File: src/rtl/bj_pkg.sv
// Shared types for the blackjack button front end: command ids and their width.
// Command id equals the button bit index on the synchronizer bus.
package bj_pkg;

  localparam int BJ_N_BTN = 4;
  localparam int BJ_CMD_W = $clog2(BJ_N_BTN);

  typedef enum logic [BJ_CMD_W-1:0] {
    CMD_DEAL    = BJ_CMD_W'(0),
    CMD_HIT     = BJ_CMD_W'(1),
    CMD_STAND   = BJ_CMD_W'(2),
    CMD_NEWGAME = BJ_CMD_W'(3)
  } bj_cmd_e;

endpackage

File: src/rtl/bj_cmd_fifo.sv
// Synchronous command FIFO with a registered head; push to head is one edge.
// A push while full is only taken if a pop happens in the same cycle.
module bj_cmd_fifo #(
  parameter int DEPTH = 4,
  parameter int WIDTH = 2
) (
  input  logic                     clk,
  input  logic                     rst_n,
  input  logic                     push,
  input  logic [WIDTH-1:0]         din,
  input  logic                     pop,
  output logic                     full,
  output logic                     empty,
  output logic [$clog2(DEPTH):0]   count,
  output logic [WIDTH-1:0]         head
);

  localparam int AW = $clog2(DEPTH);

  logic [WIDTH-1:0] mem [DEPTH];
  logic [AW-1:0]    wr_ptr;
  logic [AW-1:0]    rd_ptr;
  logic             push_ok;
  logic             pop_ok;

  assign full    = (count == (AW+1)'(DEPTH));
  assign empty   = (count == '0);
  assign pop_ok  = pop & ~empty;
  assign push_ok = push & (~full | pop_ok);

  always_ff @(posedge clk) begin
    if (push_ok) mem[wr_ptr] <= din;
  end

  always_ff @(posedge clk or negedge rst_n) begin
    if (!rst_n) begin
      wr_ptr <= '0;
      rd_ptr <= '0;
      count  <= '0;
      head   <= '0;
    end else begin
      if (push_ok) wr_ptr <= wr_ptr + AW'(1);
      if (pop_ok)  rd_ptr <= rd_ptr + AW'(1);
      case ({push_ok, pop_ok})
        2'b10:   count <= count + (AW+1)'(1);
        2'b01:   count <= count - (AW+1)'(1);
        default: count <= count;
      endcase
      // Head tracks the entry at the next read pointer; a push into an
      // empty (or emptying) queue bypasses the array.
      if (push_ok && (empty || (pop_ok && count == (AW+1)'(1))))
        head <= din;
      else if (pop_ok && count > (AW+1)'(1))
        head <= mem[rd_ptr + AW'(1)];
    end
  end

endmodule

File: src/rtl/bj_input_arbiter.sv
// Button rise pulses -> lockout/pending latches -> round-robin grant -> command FIFO.
// Press-to-cmd_valid is 2 edges minimum; cmd_ready low holds the head and stalls grants when full.
module bj_input_arbiter
  import bj_pkg::*;
#(
  parameter int N_BTN   = BJ_N_BTN,
  parameter int HOLDOFF = 8,
  parameter int DEPTH   = 4
) (
  input  logic                      clk,
  input  logic                      rst_n,
  input  logic [N_BTN-1:0]          btn_rise,
  input  logic                      enable,
  output logic                      cmd_valid,
  output logic [$clog2(N_BTN)-1:0]  cmd_id,
  input  logic                      cmd_ready,
  output logic                      overflow,
  output logic                      busy
);

  localparam int IDW = $clog2(N_BTN);
  localparam int LW  = $clog2(HOLDOFF + 1);
  localparam int FCW = $clog2(DEPTH) + 1;

  logic [N_BTN-1:0] pending;
  logic [N_BTN-1:0] accept;
  logic [N_BTN-1:0] grant_oh;
  logic [LW-1:0]    lockout [N_BTN];
  logic [IDW-1:0]   rr_ptr;
  logic [IDW-1:0]   grant_idx;
  logic             grant_vld;
  logic             can_push;
  logic             pop;
  logic             fifo_full;
  logic             fifo_empty;
  logic [FCW-1:0]   fifo_count;

  assign cmd_valid = ~fifo_empty;
  assign pop       = cmd_valid & cmd_ready;
  assign can_push  = ~fifo_full | pop;
  assign busy      = (|pending) | (fifo_count != '0);

  always_comb begin
    accept = '0;
    for (int i = 0; i < N_BTN; i++)
      accept[i] = btn_rise[i] & enable & (lockout[i] == '0);
  end

  // Search starts just after the last winner so every button gets a turn.
  always_comb begin
    logic [IDW-1:0] idx;
    idx       = '0;
    grant_vld = 1'b0;
    grant_idx = '0;
    for (int off = 1; off <= N_BTN; off++) begin
      idx = IDW'((int'(rr_ptr) + off) % N_BTN);
      if (!grant_vld && can_push && pending[idx]) begin
        grant_vld = 1'b1;
        grant_idx = idx;
      end
    end
    grant_oh = grant_vld ? (N_BTN'(1) << grant_idx) : '0;
  end

  // Lockout reloads to HOLDOFF-1 so that the next accepted rise may come
  // exactly HOLDOFF edges after the previous one.
  always_ff @(posedge clk or negedge rst_n) begin
    if (!rst_n) begin
      pending  <= '0;
      overflow <= 1'b0;
      rr_ptr   <= IDW'(N_BTN - 1);
      for (int i = 0; i < N_BTN; i++) lockout[i] <= '0;
    end else begin
      pending  <= (pending & ~grant_oh) | accept;
      overflow <= overflow | (|(accept & pending & ~grant_oh));
      if (grant_vld) rr_ptr <= grant_idx;
      for (int i = 0; i < N_BTN; i++) begin
        if (accept[i])
          lockout[i] <= LW'(HOLDOFF - 1);
        else if (lockout[i] != '0)
          lockout[i] <= lockout[i] - LW'(1);
      end
    end
  end

  bj_cmd_fifo #(
    .DEPTH (DEPTH),
    .WIDTH (IDW)
  ) u_fifo (
    .clk   (clk),
    .rst_n (rst_n),
    .push  (grant_vld),
    .din   (grant_idx),
    .pop   (pop),
    .full  (fifo_full),
    .empty (fifo_empty),
    .count (fifo_count),
    .head  (cmd_id)
  );

endmodule

File: config.mk
export PLATFORM = ihp-sg13g2
export DESIGN_NAME = bj_input_arbiter
export DESIGN_NICKNAME = d
export VERILOG_FILES = /design/src/rtl/bj_pkg.sv /design/src/rtl/bj_cmd_fifo.sv /design/src/rtl/bj_input_arbiter.sv
export SDC_FILE = /design/constraint.sdc
export NUM_CORES = 1
export LEC_CHECK = 0
export BUFFER_PORTS_ARGS = -buffer_cell sg13g2_buf_1
export CORE_MARGIN = 24
export CORE_UTILIZATION = 53
export DETAILED_ROUTE_END_ITERATION = 16
export GPL_ROUTABILITY_DRIVEN = 0
export PLACE_DENSITY = 0.77
export SYNTH_ARGS = -nofsm -noshare
export SYNTH_HDL_FRONTEND = slang
export SYNTH_SLANG_ARGS = --single-unit
File: constraint.sdc
create_clock -name clk -period 1.1 [get_ports clk]
set_input_delay 0.165 -clock clk [delete_from_list [all_inputs] [get_ports clk]]
set_output_delay 0.165 -clock clk [all_outputs]
set_load 0.1 [all_outputs]
# --- Yosys cells after proc, flatten, opt, wreduce, memory -nomap -nowiden ---
# Memory sizes are Yosys's and may differ from the RTL's.
# Index checks and enable logic that the tools add are counted.
op_classes:
  addsub: 12
  n_mul: 0
  n_div: 0
  n_lt_le_gt_ge: 5
  eq_ne: 4
  n_shift: 1
  mux: 30
  bitwise: 22
  reduce_logical: 32
ops:
  columns: ["operator", "n"]
  rows:
  - ["$mux W4", 9]
  - ["$logic_not A4 Y1", 4]
  - ["$reduce_bool A4 Y1", 4]
  - ["$sub A4 B1 Y4 const B", 4]
  - ["$and A4 B4 Y4", 3]
  - ["$lt A2 B3 Y1 const B", 4]
  - ["$mux W2", 6]
  - ["$reduce_bool A2 Y1", 6]
  - ["$and A1 B1 Y1", 11]
  - ["$logic_and A1 B1 Y1", 10]
  - ["$mux W1", 10]
  - ["$add A2 B1 Y2 const B", 4]
  - ["$bmux W1 S2", 4]
  - ["$reduce_or A4 Y1", 2]
  - ["$pmux W3 S2", 1]
  - ["$add A2 B2 Y2 const B", 2]
  - ["$not A4 Y4", 1]
  - ["$or A1 B1 Y1", 4]
  - ["$or A4 B4 Y4", 1]
  - ["$shl A1 B2 Y4 const A", 1]
  - ["$add A3 B1 Y3 const B", 1]
  - ["$eq A3 B1 Y1 const B", 1]
  - ["$eq A3 B3 Y1 const B", 1]
  - ["$gt A3 B1 Y1 const B", 1]
  - ["8 further kinds", 11]
totals:
  ff_bits: 32
  latch_bits: 0
  ram_bits: 8
  romBits: 0
  input_bits: 8
  output_inout_bits: 5
  wordCells: 118
  memories: 1
mem_list:
  columns: ["name", "depth", "width", "rd", "rd_clocked_by_memory_dff", "write_ports", "line", "source"]
  rows:
  - ["u_fifo.mem", 4, 2, 1, 0, 1, "bj_cmd_fifo.sv:20", "logic [WIDTH-1:0] mem [DEPTH];"]

# --- Depth between registers and ports, before layout ---
# Gate-level depths: netlist of the first run.
depth:
  word_depth: 24
  ltp_mapped: 6
  ltp_nobuf: 6

# --- Cells and area by module ---
# From an unflattened synthesis of the first run, not the netlist that was laid out.
unflattened:
  cells_unflattened: 203
  hier_area_um2: 3753.9
modules_own_cells:
  columns: ["mod", "n_inst", "cells_each", "area_per_inst_um2", "seq_area_each_um2"]
  rows:
  - ["bj_input_arbiter", 1, 122, 2126.4, 1126.7]
  - ["bj_cmd_fifo", 1, 81, 1627.5, 832.8]

# --- Worst setup path before layout of the first run ---
# OpenSTA, ideal clock, no wires.
synth_timing:
  path_kind: "flip-flop to flip-flop"
  startpoint: "register u_fifo.count[1]"
  endpoint: "register u_fifo.count[0]"
  setup_time_ns: 0.126
  arrival_ns: 1.202
  required_ns: 0.974
  setup_slack_ns: -0.228
  stages_incl_launch_ff: 7
  n_path_buf: 1
  period_less_slack_ns: 1.328
  cell_sequence: "dfrbpq_1 buf_2 nor3_1 inv_1 nand2_1 xor2_1 xnor2_1"
synth_between:
  elab_chain_len: 21
  word_cells_on_any_way: 27
  classes_between: "eq/ne (3); mux (5); bitwise (7); reduce/logical (12)"
synth_lines:
  columns: ["element", "line", "source"]
  rows:
  - ["from (decl)", "bj_cmd_fifo.sv:14", "output logic [$clog2(DEPTH):0] count,"]
  - ["from (signal assigned)", "bj_cmd_fifo.sv:45", "2'b10: count <= count + (AW+1)'(1);"]
  - ["from (signal assigned)", "bj_cmd_fifo.sv:46", "2'b01: count <= count - (AW+1)'(1);"]
  - ["from (signal assigned)", "bj_cmd_fifo.sv:47", "default: count <= count;"]
  - ["$logic_not A3 Y1 *", "bj_cmd_fifo.sv:27", "assign empty = (count == '0);"]
  - ["$not A1 Y1 *", "bj_input_arbiter.sv:38", "assign cmd_valid = ~fifo_empty;"]
  - ["via cmd_valid", "bj_input_arbiter.sv:14", "output logic cmd_valid,"]
  - ["$and A1 B1 Y1", "bj_input_arbiter.sv:39", "assign pop = cmd_valid & cmd_ready;"]
  - ["$or A1 B1 Y1", "bj_input_arbiter.sv:40", "assign can_push = ~fifo_full | pop;"]
  - ["$logic_and A1 B1 Y1", "bj_input_arbiter.sv:57", "if (!grant_vld && can_push && pending[idx]) begin"]
  - ["$mux W1", "bj_input_arbiter.sv:57", null]
  - ["$logic_not A1 Y1", "bj_input_arbiter.sv:57", null]
  - ["[4 not listed]", null, null]
  - ["$logic_and A1 B1 Y1 (2 in series)", "bj_input_arbiter.sv:57", null]
  - ["$mux W1", "bj_input_arbiter.sv:57", null]
  - ["$logic_not A1 Y1", "bj_input_arbiter.sv:57", null]
  - ["$logic_and A1 B1 Y1 (2 in series)", "bj_input_arbiter.sv:57", null]
  - ["$mux W1", "bj_input_arbiter.sv:57", null]
  - ["$and A1 B1 Y1", "bj_cmd_fifo.sv:29", "assign push_ok = push & (~full | pop_ok);"]
  - ["$eq A2 B1 Y1 or $eq A2 B2 Y1 (tied branches)", "bj_cmd_fifo.sv:44", "case ({push_ok, pop_ok})"]
  - ["$pmux W3 S2 or $reduce_bool A2 Y1 (tied branches)", null, null]
# The timed path passes the listed nets; every way through them passes the cells marked *.
# A chain may end at the register's enable or synchronous reset.

# --- Final worst setup path of the first run ---
layout_timing:
  startpoint: "register pending[1]"
  endpoint: "register pending[3]"
layout_between:
  elab_chain_len: 21
  word_cells_on_any_way: 31
  classes_between: "shift (1); mux (17); bitwise (3); reduce/logical (10)"
layout_lines:
  columns: ["element", "line", "source"]
  rows:
  - ["from (decl)", "bj_input_arbiter.sv:25", "logic [N_BTN-1:0] pending;"]
  - ["from (signal assigned)", "bj_input_arbiter.sv:74", "pending <= (pending & ~grant_oh) | accept;"]
  - ["$bmux W1 S2", "bj_input_arbiter.sv:57", null]
  - ["$mux W1 (implied by the code)", "bj_input_arbiter.sv:57", null]
  - ["$logic_and A1 B1 Y1", "bj_input_arbiter.sv:57", null]
  - ["$mux W1", "bj_input_arbiter.sv:57", null]
  - ["$logic_not A1 Y1", "bj_input_arbiter.sv:57", null]
  - ["$logic_and A1 B1 Y1 (2 in series)", "bj_input_arbiter.sv:57", null]
  - ["$mux W1", "bj_input_arbiter.sv:57", null]
  - ["$logic_not A1 Y1", "bj_input_arbiter.sv:57", null]
  - ["[3 not listed]", null, null]
  - ["$logic_not A1 Y1", "bj_input_arbiter.sv:57", null]
  - ["$logic_and A1 B1 Y1 (2 in series)", "bj_input_arbiter.sv:57", null]
  - ["$mux W2", "bj_input_arbiter.sv:57", null]
  - ["$shl A1 B2 Y4", "bj_input_arbiter.sv:62", "grant_oh = grant_vld ? (N_BTN'(1) << grant_idx) : '0;"]
  - ["$mux W4 *", "bj_input_arbiter.sv:62", null]
  - ["$not A4 Y4 *", "bj_input_arbiter.sv:74", null]
  - ["$and A4 B4 Y4 *", "bj_input_arbiter.sv:74", null]
  - ["$or A4 B4 Y4 *", "bj_input_arbiter.sv:74", null]
# Mark *: on every way between the ends. The rest lies on a longest branch, timed or not. The select of a mux whose other input is x is not followed.

==> results of run 1 <==
## sequential cells by signal (all words and copies together) (netlist names)
signal and cells:
u_fifo.count 3, rr_ptr 2, u_fifo.mem 8, pending 4
overflow 1, u_fifo.head 2, u_fifo.wr_ptr 2, u_fifo.rd_ptr 2
lockout 16
## power by group
part	switching (W)	internal (W)
logic	0.00131	0.00128
registers	0.000367	0.00289
clock network	0.000330	0.000361
total	0.00200	0.00453
## cells by family (layout without fill, tap and decap cells)
family | after synthesis | in the layout | share of synthesized area, %
AOI/OAI and AO/OA | 42 | 42 | 12.1
DFF | 40 | 40 | 57.1
other | 1 | 8 | 0.211
buffers and inverters | 9 | 73 | 1.53
muxes | 7 | 7 | 5.07
and+or+nand+nor | 74 | 74 | 19.8
xor gates and xnor gates | 10 | 10 | 4.23
## worst min-delay path, stage by stage
cell and delay (ps):
sg13g2_buf_1 60, sg13g2_nand2_1 40, sg13g2_nor3_1 40, sg13g2_a21o_1 70
## layer usage
metal / part of all wire [%] / vias up / track usage, %
Metal1: - / 801 / -
Metal2: 55 / 718 / 14.0
Metal3: 41 / 46 / 7.40
Metal4: 3.5 / 0 / 0
Metal5: 0 / - / 0
## final timing paths
path / start / slack, ps / endpoint / cells past startpoint
max: pending[1] / -30 / pending[3] / 7
min: btn_rise[2] / 180 / pending[2] / 4
max reg2reg: pending[1] / -30 / pending[3] / 7
min reg2reg: lockout[0] / 290 / lockout[0] / 1
max in group asynchronous: rst_n / 580 / pending[1] / 3
min in group asynchronous: rst_n / 270 / lockout[13] / 1
## stage by stage
step | utilization (%) | hold WS (ps)
CTS | 67.7 | 182
global route | 70.4 | 177
finish | 70.4 | 180
global placement | 63.2 | 267
floorplan | - | 258
detailed placement | 63.2 | 277
## cells in the final DEF (no fill, tap or decap), drive strengths merged
master  Yosys  layout
buf         1      65
dfrbpq     40      40
o21ai      18      18
nand2      18      18
nor2       16      16
a21oi      14      14
tiehi       1       8
inv         8       8
nor3        8       8
and2        7       7
xor2        6       6
nand2b      6       6
mux2        5       5
or2         5       5
or3         4       4
a21o        4       4
xnor2       4       4
a221oi      3       3
nor4        3       3
a22oi       3       3
nor2b       3       3
and4        2       2
nand3       2       2
mux4        2       2
## cell type report
class | instances | area (sq um)
tie | 8 | 58.1
inverter | 8 | 49.0
fill | 252 | 1790
multi-input combinational | 133 | 1480
sequential | 40 | 1970
clock buffer | 15 | 174
timing repair buffer | 50 | 533
## what timing repair did
action                                  in CTS  in global routing
gates resized for setup                     10                 21
cloned                                       0                  0
endpoints found under the setup margin      10                 18
pin swaps                                    6                 14
setup buffers                                8                  7
==> results.json, run 1 <==
{
  "placement.cell_area_sq_um": 3830,
  "floorplan.io_pins": 13,
  "failed_checks": "negative setup slack",
  "synthDominantCellAreaShare_pct": 57.1,
  "synth_cell_count_leaders": "40 x sg13g2_dfrbpq_1, 18 x sg13g2_nand2_1, 18 x sg13g2_o21ai_1",
  "cp.buffers_inverters": 2,
  "setup_tns_ps": -94.0,
  "path_clk_slew_ps": 40,
  "antenna-diode-count": 0,
  "grt_util_all_layers_pct": 5.16,
  "drive_gt1_share_pct": 25.2,
  "cts-root-buf": "sg13g2_buf_4",
  "grt_overflow_total": 0,
  "most_repeated_cell_in_the_gate_level_netlist_after_synthesis": "sg13g2_dfrbpq_1",
  "period_share_pct": 103,
  "remaining_drcs": 0,
  "data_arrival_critical_path_ps": 1240,
  "placeableCoreArea_sq_um": 6060,
  "wl_um": 5930,
  "timing.final.setup_violations": 7,
  "final_area_sq_um": 4270,
  "die_area_sq_um": 16500,
  "finalWorstPathRequiredPeriod_ps": 1130,
  "detailroute.wirelength.metal3_um": 2440,
  "final-max-slew-violation-count": 0,
  "min-delay-path-class": "input port to register",
  "placement.setup.worst_slack_ps": -48.7,
  "dieWidth_um": 129,
  "post-place-cells": 224,
  "sum_of_net_half_perimeters_after_detailed_placement_um": 4280,
  "drt_first_pass_iters": 4,
  "first_pass_grt_wire_length_um": 9350,
  "finalNonFillerCells": 254,
  "design_power_total_w": 0.00653,
  "finalClockSkew_ps": 7.15,
  "cts-buffers-inserted": 9,
  "num_rows": 20,
  "synth.largest_area_cell": "sg13g2_dfrbpq_1",
  "ys.warnings.count": 1,
  "wl_metal4_um": 205,
  "leak_pwr_nw": 145,
  "unrepaired_setup_endpoints_after_global_routing": "true",
  "grt_pass1_vias": 1541,
  "finalWorstSetupSlack_ps": -29.0,
  "synthCells": 183,
  "worst_setup_path_start_kind": "register",
  "max_cap_viol_count": 0,
  "synth-seq-area-share_pct": 57.1,
  "critical_path.endpoint_type": "register",
  "clock_tree.htree_level_count": 3,
  "viasPerCell": 6.16,
  "cts_hold_fix_bufs": 0,
  "clock_latency_on_the_worst_skew_pair_ps": 220,
  "cts-root-to-sink-buffers": 2,
  "criticalPathCategory": "register to register",
  "yosys_most_used_dff": "sg13g2_dfrbpq_1",
  "drt_first_iter_violations": 86,
  "cell_types_with_the_largest_area_share_after_synthesis": "sg13g2_dfrbpq_1 57%, sg13g2_o21ai_1 4.8%, sg13g2_nand2_1 3.8%",
  "die-height_um": 129,
  "netlist_area_sq_um": 3430,
  "clock.fmax_ghz": 0.886,
  "yosys.cell_types.count": 31,
  "crit_path_cell_trace": "or2_2 -> a221oi_1 -> buf_2 -> nor2b_2 -> buf_1 -> nand2_1 -> a21o_1",
  "cp.required_ps": 1210,
  "report.final.hold_viol_count": 0,
  "port_bufs": 12,
  "power_per_cell_area_nw_per_um2": 1530,
  "timing_worst_slew_pin_value_ps": 217,
  "vdd.ir_drop.worst_uv": 10000,
  "largest_net_degree_at_the_start_of_global_routing": 9,
  "fanout_violations": 0,
  "crit_fanout": 6,
  "floorplan.initialDensity_pct": 56.7,
  "detail_route.wl_per_cell_um": 23.4,
  "initial_antenna_violation_count": 0,
  "route.vias.total": 1565,
  "tritoncts_num_sinks": 40,
  "floorplan.tapcells": 0,
  "ys_seq_elements": 40,
  "critical-path-slowest-cell": "sg13g2_dfrbpq_2",
  "tritoncts": "done",
  "cpLargestDelayFamily": "simple AND/OR/NAND/NOR gates",
  "num-nets-final": 258,
  "max_stage_delay_ps": 210,
  "drt-metal2-wl_um": 3290,
  "max_slew_margin_pct": 91.4,
  "syn_avg_cell_area_sq_um": 18.8,
  "route.antenna.remaining_nets": 0,
  "flow.area_growth_from_synthesis_pct": 24.2,
  "outcome": "complete, but fails checks"
}
No activity file was read; power rests on OpenSTA's default activity.
==> inputs of run 2 (changes only) <==
--- a/config.mk
+++ b/config.mk
@@ -11,6 +11,7 @@
 export DETAILED_ROUTE_END_ITERATION = 16
 export GPL_ROUTABILITY_DRIVEN = 0
 export PLACE_DENSITY = 0.77
+export REMOVE_ABC_BUFFERS = 1
 export SYNTH_ARGS = -nofsm -noshare
 export SYNTH_HDL_FRONTEND = slang
 export SYNTH_SLANG_ARGS = --single-unit
==> run 2 against run 1 <==
Compared with the run above:
- the flow still finishes with violations (negative setup slack)
- routed wire length grew 5.5%
- combinational power about the same
- critical path depth unchanged
- core utilization fell by 1.0 points
- fmax is 4.5% lower
- sequential power barely moved
- sequential cell count is the same
- setup slack got worse by 53 ps
- largest power group unchanged
- highest routed layer unchanged
==> results.json, run 2 (synthesis gave the netlist of run 1 again) <==
{
  "die_area_sq_um": 16500,
  "failed_checks": "negative setup slack",
  "num_rows": 20,
  "multi_input_comb_area_sq_um": 1480,
  "floorplan.io_pins": 13,
  "critical-path-slowest-cell": "sg13g2_a221oi_1",
  "cp.required_ps": 1200,
  "wl_um": 6260,
  "route.vias.total": 1574,
  "post-place-cells": 226,
  "filler_cell_count": 277,
  "design_power_total_w": 0.00647,
  "leak_pwr_nw": 144,
  "timing_worst_slew_pin_value_ps": 257,
  "setup_tns_ps": -551,
  "placeableCoreArea_sq_um": 6060,
  "route.antenna.remaining_nets": 0,
  "grt_overflow_total": 0,
  "period_share_pct": 107,
  "first_pass_grt_wire_length_um": 9190,
  "number_of_flip_flops_in_the_largest_register": 16,
  "die-height_um": 129,
  "drt_first_iter_violations": 81,
  "detail_route.wl_per_cell_um": 24.7,
  "wl_metal4_um": 270,
  "cts_hold_fix_bufs": 0,
  "initial_antenna_violation_count": 0,
  "finalWorstPathRequiredPeriod_ps": 1180,
  "sum_of_net_half_perimeters_after_detailed_placement_um": 4270,
  "final-max-slew-violation-count": 0,
  "clock_latency_on_the_worst_skew_pair_ps": 220,
  "crit_fanout": 5,
  "detailroute.wirelength.metal3_um": 2510,
  "drt_first_pass_iters": 4,
  "holdPathStages": 3,
  "cts-root-buf": "sg13g2_buf_4",
  "num-nets-final": 263,
  "tritoncts_num_sinks": 40,
  "clock.fmax_ghz": 0.846,
  "critical_path.endpoint_type": "register",
  "port_bufs": 12,
  "viasPerCell": 6.22,
  "final_area_sq_um": 4210,
  "grt_pass1_vias": 1566,
  "largest_net_degree_at_the_start_of_global_routing": 9,
  "dieWidth_um": 129,
  "flow.area_growth_from_synthesis_pct": 22.5,
  "timing.final.setup_violations": 15,
  "drt-metal2-wl_um": 3480,
  "outcome": "complete, but fails checks",
  "crit_path_cell_trace": "and2_1 -> nand2b_1 -> a221oi_1 -> buf_2 -> nor4_2 -> or3_1 -> o21ai_1",
  "timing.hold.ws_ps": 200,
  "min-delay-path-class": "input port to register",
  "data_arrival_critical_path_ps": 1280,
  "vdd.ir_drop.worst_uv": 15500,
  "unrepaired_setup_endpoints_after_global_routing": "true",
  "finalClockSkew_ps": 5.19,
  "max_flop_register": "lockout",
  "finalWorstSetupSlack_ps": -81.6,
  "max_cap_viol_count": 0,
  "worst_setup_path_start_kind": "register",
  "worstHoldEndpoint": "lockout[2]",
  "floorplan.tapcells": 0,
  "max_stage_delay_ps": 240,
  "criticalPathCategory": "register to register",
  "cts-root-to-sink-buffers": 2,
  "reg2reg_setup_slack_ps": -80,
  "grt_util_all_layers_pct": 5.15,
  "floorplan.initialDensity_pct": 56.7,
  "cts-buffers-inserted": 9,
  "report.final.hold_viol_count": 0,
  "drive_gt1_share_pct": 22.9,
  "antenna-diode-count": 0,
  "clock_tree.htree_level_count": 3,
  "crit-reg2reg-capture": "overflow",
  "fanout_violations": 0,
  "path_clk_slew_ps": 40,
  "hold_start": "btn_rise[3]",
  "tritoncts": "done",
  "max_slew_margin_pct": 89.8,
  "regToRegStartpoint": "pending[1]",
  "finalNonFillerCells": 253,
  "placement.cell_area_sq_um": 3790,
  "remaining_drcs": 0,
  "r2r.worst_path.cells": 7,
  "sequential_cell_area_sq_um": 1970,
  "mostFrequentLayoutCells": "35 x sg13g2_buf_1, 35 x sg13g2_dfrbpq_1, 18 x sg13g2_o21ai_1",
  "power_per_cell_area_nw_per_um2": 1540,
  "maxUsedRoutingLayer": "Metal4",
  "layout_top_registers": "lockout: 16 flops, u_fifo.mem: 8 flops, pending: 4 flops"
}
[run 2: cell types whose count changed in the layout (fill, tap and decap cells not counted), sizes merged]
cell / before / now
buf: 65 / 64
[run 2: area by class of cell]
type,count,share of cell area (%)
clock buffer,9,3.11
inverter,8,1.04
multi-input combinational,133,35.2
sequential,40,46.8
tie,8,1.38
timing repair buffer,55,12.4
[run 2: what timing repair did]
item	in CTS	in global routing
pin swaps	7	21
resized for setup	19	16
setup buffers	9	11
setup endpoints to repair	7	21
[run 2: where the power goes]
group          total [W]  switching (W)  internal [W]
logic            0.00261        0.00133       0.00128
clock network   0.000610       0.000310      0.000300
registers        0.00325       0.000361       0.00289
[run 2: through the flow]
| stage | util, % | setup WS (ps) |
|---|---|---|
| 5_1_grt | 69.4 | -120 |
| 3_3_place_gp | 62.6 | 15.5 |
| 4_1_cts | 66.9 | -7.74 |
| 2_1_floorplan | - | -204 |
| 6_report | 69.4 | -81.6 |
| 3_5_place_dp | 62.6 | -76.6 |
[run 2: worst max-delay path by stage]
stage / from / end
4_1_cts: pending[1] / busy
3_3_place_gp: pending[1] / overflow
5_1_grt: pending[1] / overflow
6_report: pending[1] / overflow
3_5_place_dp: pending[3] / overflow
2_1_floorplan: u_fifo.count[1] / u_fifo.count[0]
[run 2: critical path: cells and delay by family, from the launching register on]
kind,cells,cell delay (ps)
AOI/OAI and AO/OA,2,280
buffers and inverters,1,170
DFF,1,210
and+or+nand+nor,4,410
[run 2: per-layer routing]
layer,vias to the layer above,GRT usage (%)
Metal3,44,7.73
Metal4,0,0.115
Metal1,807,-
Metal2,723,13.4
Metal5,-,0
==> inputs of run 3 (changes only) <==
==> constraint.sdc (replaced) <==
create_clock -name clk -period 1.01 [get_ports clk]
set_input_delay 0.1515 -clock clk [delete_from_list [all_inputs] [get_ports clk]]
set_output_delay 0.1515 -clock clk [all_outputs]
set_load 0.1 [all_outputs]
==> run 3 against run 2 <==
Compared with the run above:
- the flow still finishes with violations (negative setup slack)
- via count grew 1.0%
- register-to-register slack worse by 50 ps
- sequential share of layout area is 2.0 points lower
- largest power group unchanged
- sequential cell count unchanged
- core utilization grew 3.2 points
- combinational power up 21%
- die area is the same
- first-iteration DRC count is 6.2% lower
- largest cell class unchanged
- critical path depth up 1
==> results.json, run 3 (synthesis gave the netlist of run 1 again) <==
{
  "outcome": "complete, but fails checks",
  "failed_checks": "negative setup slack",
  "timing_worst_slew_pin_value_ps": 225,
  "max_cap_viol_count": 0,
  "r2r.worst_path.cells": 8,
  "worst_setup_path_start_kind": "register",
  "min-delay-path-class": "input port to register",
  "finalClockSkew_ps": 2.90,
  "flow.area_growth_from_synthesis_pct": 28.1,
  "finalWorstPathRequiredPeriod_ps": 1140,
  "remaining_drcs": 0,
  "largest_net_degree_at_the_start_of_global_routing": 9,
  "viasPerCell": 6.00,
  "placement.setup.worst_slack_ps": -153,
  "clock_tree.htree_level_count": 3,
  "max_slew_margin_pct": 91.0,
  "detail_route.wl_per_cell_um": 22.6,
  "num-nets-final": 275,
  "timing.hold.ws_ps": 191,
  "cp.required_ps": 1110,
  "grt_overflow_total": 0,
  "grt_util_all_layers_pct": 5.32,
  "critical-path-slowest-cell": "sg13g2_dfrbpq_2",
  "power_per_cell_area_nw_per_um2": 1660,
  "initial_antenna_violation_count": 0,
  "critical_path.endpoint_type": "register",
  "floorplan.tapcells": 0,
  "layout_top_registers": "lockout: 16 flops, u_fifo.mem: 8 flops, pending: 4 flops",
  "drive_gt1_share_pct": 26.0,
  "tritoncts": "done",
  "num_rows": 20,
  "placeableCoreArea_sq_um": 6060,
  "cts-root-buf": "sg13g2_buf_4",
  "crit_path_cell_trace": "buf_1 -> or2_2 -> a221oi_1 -> buf_2 -> buf_1 -> nor4_2 -> or3_1 -> o21ai_1",
  "period_share_pct": 113,
  "layout_commonest_cell": "sg13g2_buf_1",
  "antenna-diode-count": 0,
  "number_of_flip_flops_in_the_largest_register": 16,
  "cts-root-to-sink-buffers": 2,
  "cp_common_cell": "sg13g2_buf_1",
  "floorplan.initialDensity_pct": 56.7,
  "clock.fmax_ghz": 0.875,
  "max_flop_register": "lockout",
  "timing.final.setup_violations": 21,
  "first_pass_grt_wire_length_um": 9670,
  "report.final.hold_viol_count": 0,
  "route.vias.total": 1590,
  "finalWorstSetupSlack_ps": -133,
  "clock_latency_on_the_worst_skew_pair_ps": 220,
  "holdPathStages": 4,
  "die-height_um": 129,
  "dieWidth_um": 129,
  "cts-buffers-inserted": 9,
  "fanout_violations": 0,
  "mostFrequentLayoutCells": "41 x sg13g2_buf_1, 34 x sg13g2_dfrbpq_1, 18 x sg13g2_o21ai_1",
  "final-max-slew-violation-count": 0,
  "die_area_sq_um": 16500,
  "floorplan.io_pins": 13,
  "criticalPathCategory": "register to register",
  "drt_first_iter_violations": 76,
  "data_arrival_critical_path_ps": 1240,
  "vdd.ir_drop.worst_uv": 13700,
  "grt_pass1_vias": 1627,
  "port_bufs": 12,
  "path_clk_slew_ps": 40,
  "tritoncts_num_sinks": 40,
  "route.antenna.remaining_nets": 0,
  "max_stage_delay_ps": 210,
  "crit_fanout": 5,
  "leak_pwr_nw": 138,
  "drt_first_pass_iters": 4,
  "unrepaired_setup_endpoints_after_global_routing": "true",
  "sum_of_net_half_perimeters_after_detailed_placement_um": 4430,
  "wl_um": 5980
}
run 3: area by class of cell:
type                            count  area [sq um]
Fill cell                         253          1660
Clock buffer                        9           131
Multi-Input combinational cell    133          1490
Inverter                            8          49.0
Tie cell                            8          58.1
Sequential cell                    40          1970
Timing Repair Buffer               67           700
run 3: path summary, 6_finish.rpt:
path,startpoint,to,slack [ps]
worst max-delay path,pending[1],overflow,-130
worst min-delay path,btn_rise[2],pending[2],190
worst max register to register,pending[1],overflow,-130
worst min register to register,lockout[8],lockout[8],280
max in group asynchronous,rst_n,u_fifo.rd_ptr[0],510
min in group asynchronous,rst_n,pending[2],240
run 3: repair_timing:
| action | 4_1_cts | 5_1_grt |
|---|---|---|
| endpoints found under the setup margin | 22 | 23 |
| pin swaps | 14 | 15 |
| hold buffers | 0 | 0 |
| setup buffers | 6 | 5 |
| resized for setup | 27 | 18 |
run 3: stage by stage:
stage                     cell area (sq um)  total power, W  cells  utilization, %  setup TNS [ps]
after global placement                 3960         0.00584    246            65.4            -277
after CTS                              4240         0.00696    260            70.0           -1130
final                                  4400         0.00729    265            72.6           -1510
after floorplan                        3480         0.00509    189               -           -1340
after detailed placement               3960         0.00599    246            65.4           -1380
after global routing                   4400         0.00770    265            72.6           -3060
run 3: where the power goes:
| part | internal [W] | switching [W] |
|---|---|---|
| sequential | 0.00315 | 0.000348 |
| combinational | 0.00161 | 0.00154 |
| clock | 0.000326 | 0.000316 |
run 3: critical path: cells and delay by family (launching register included):
kind            cells  cell delay (ps)
flops               1              210
buf+inv             3              320
simple gates        3              310
compound gates      2              190
run 3: layer usage:
metal	track usage (%)	vias up	routed length (um)
Metal1	-	832	-
Metal2	14.5	723	3340
Metal3	7.45	35	2430
Metal4	0.201	0	205
Metal5	0	-	0
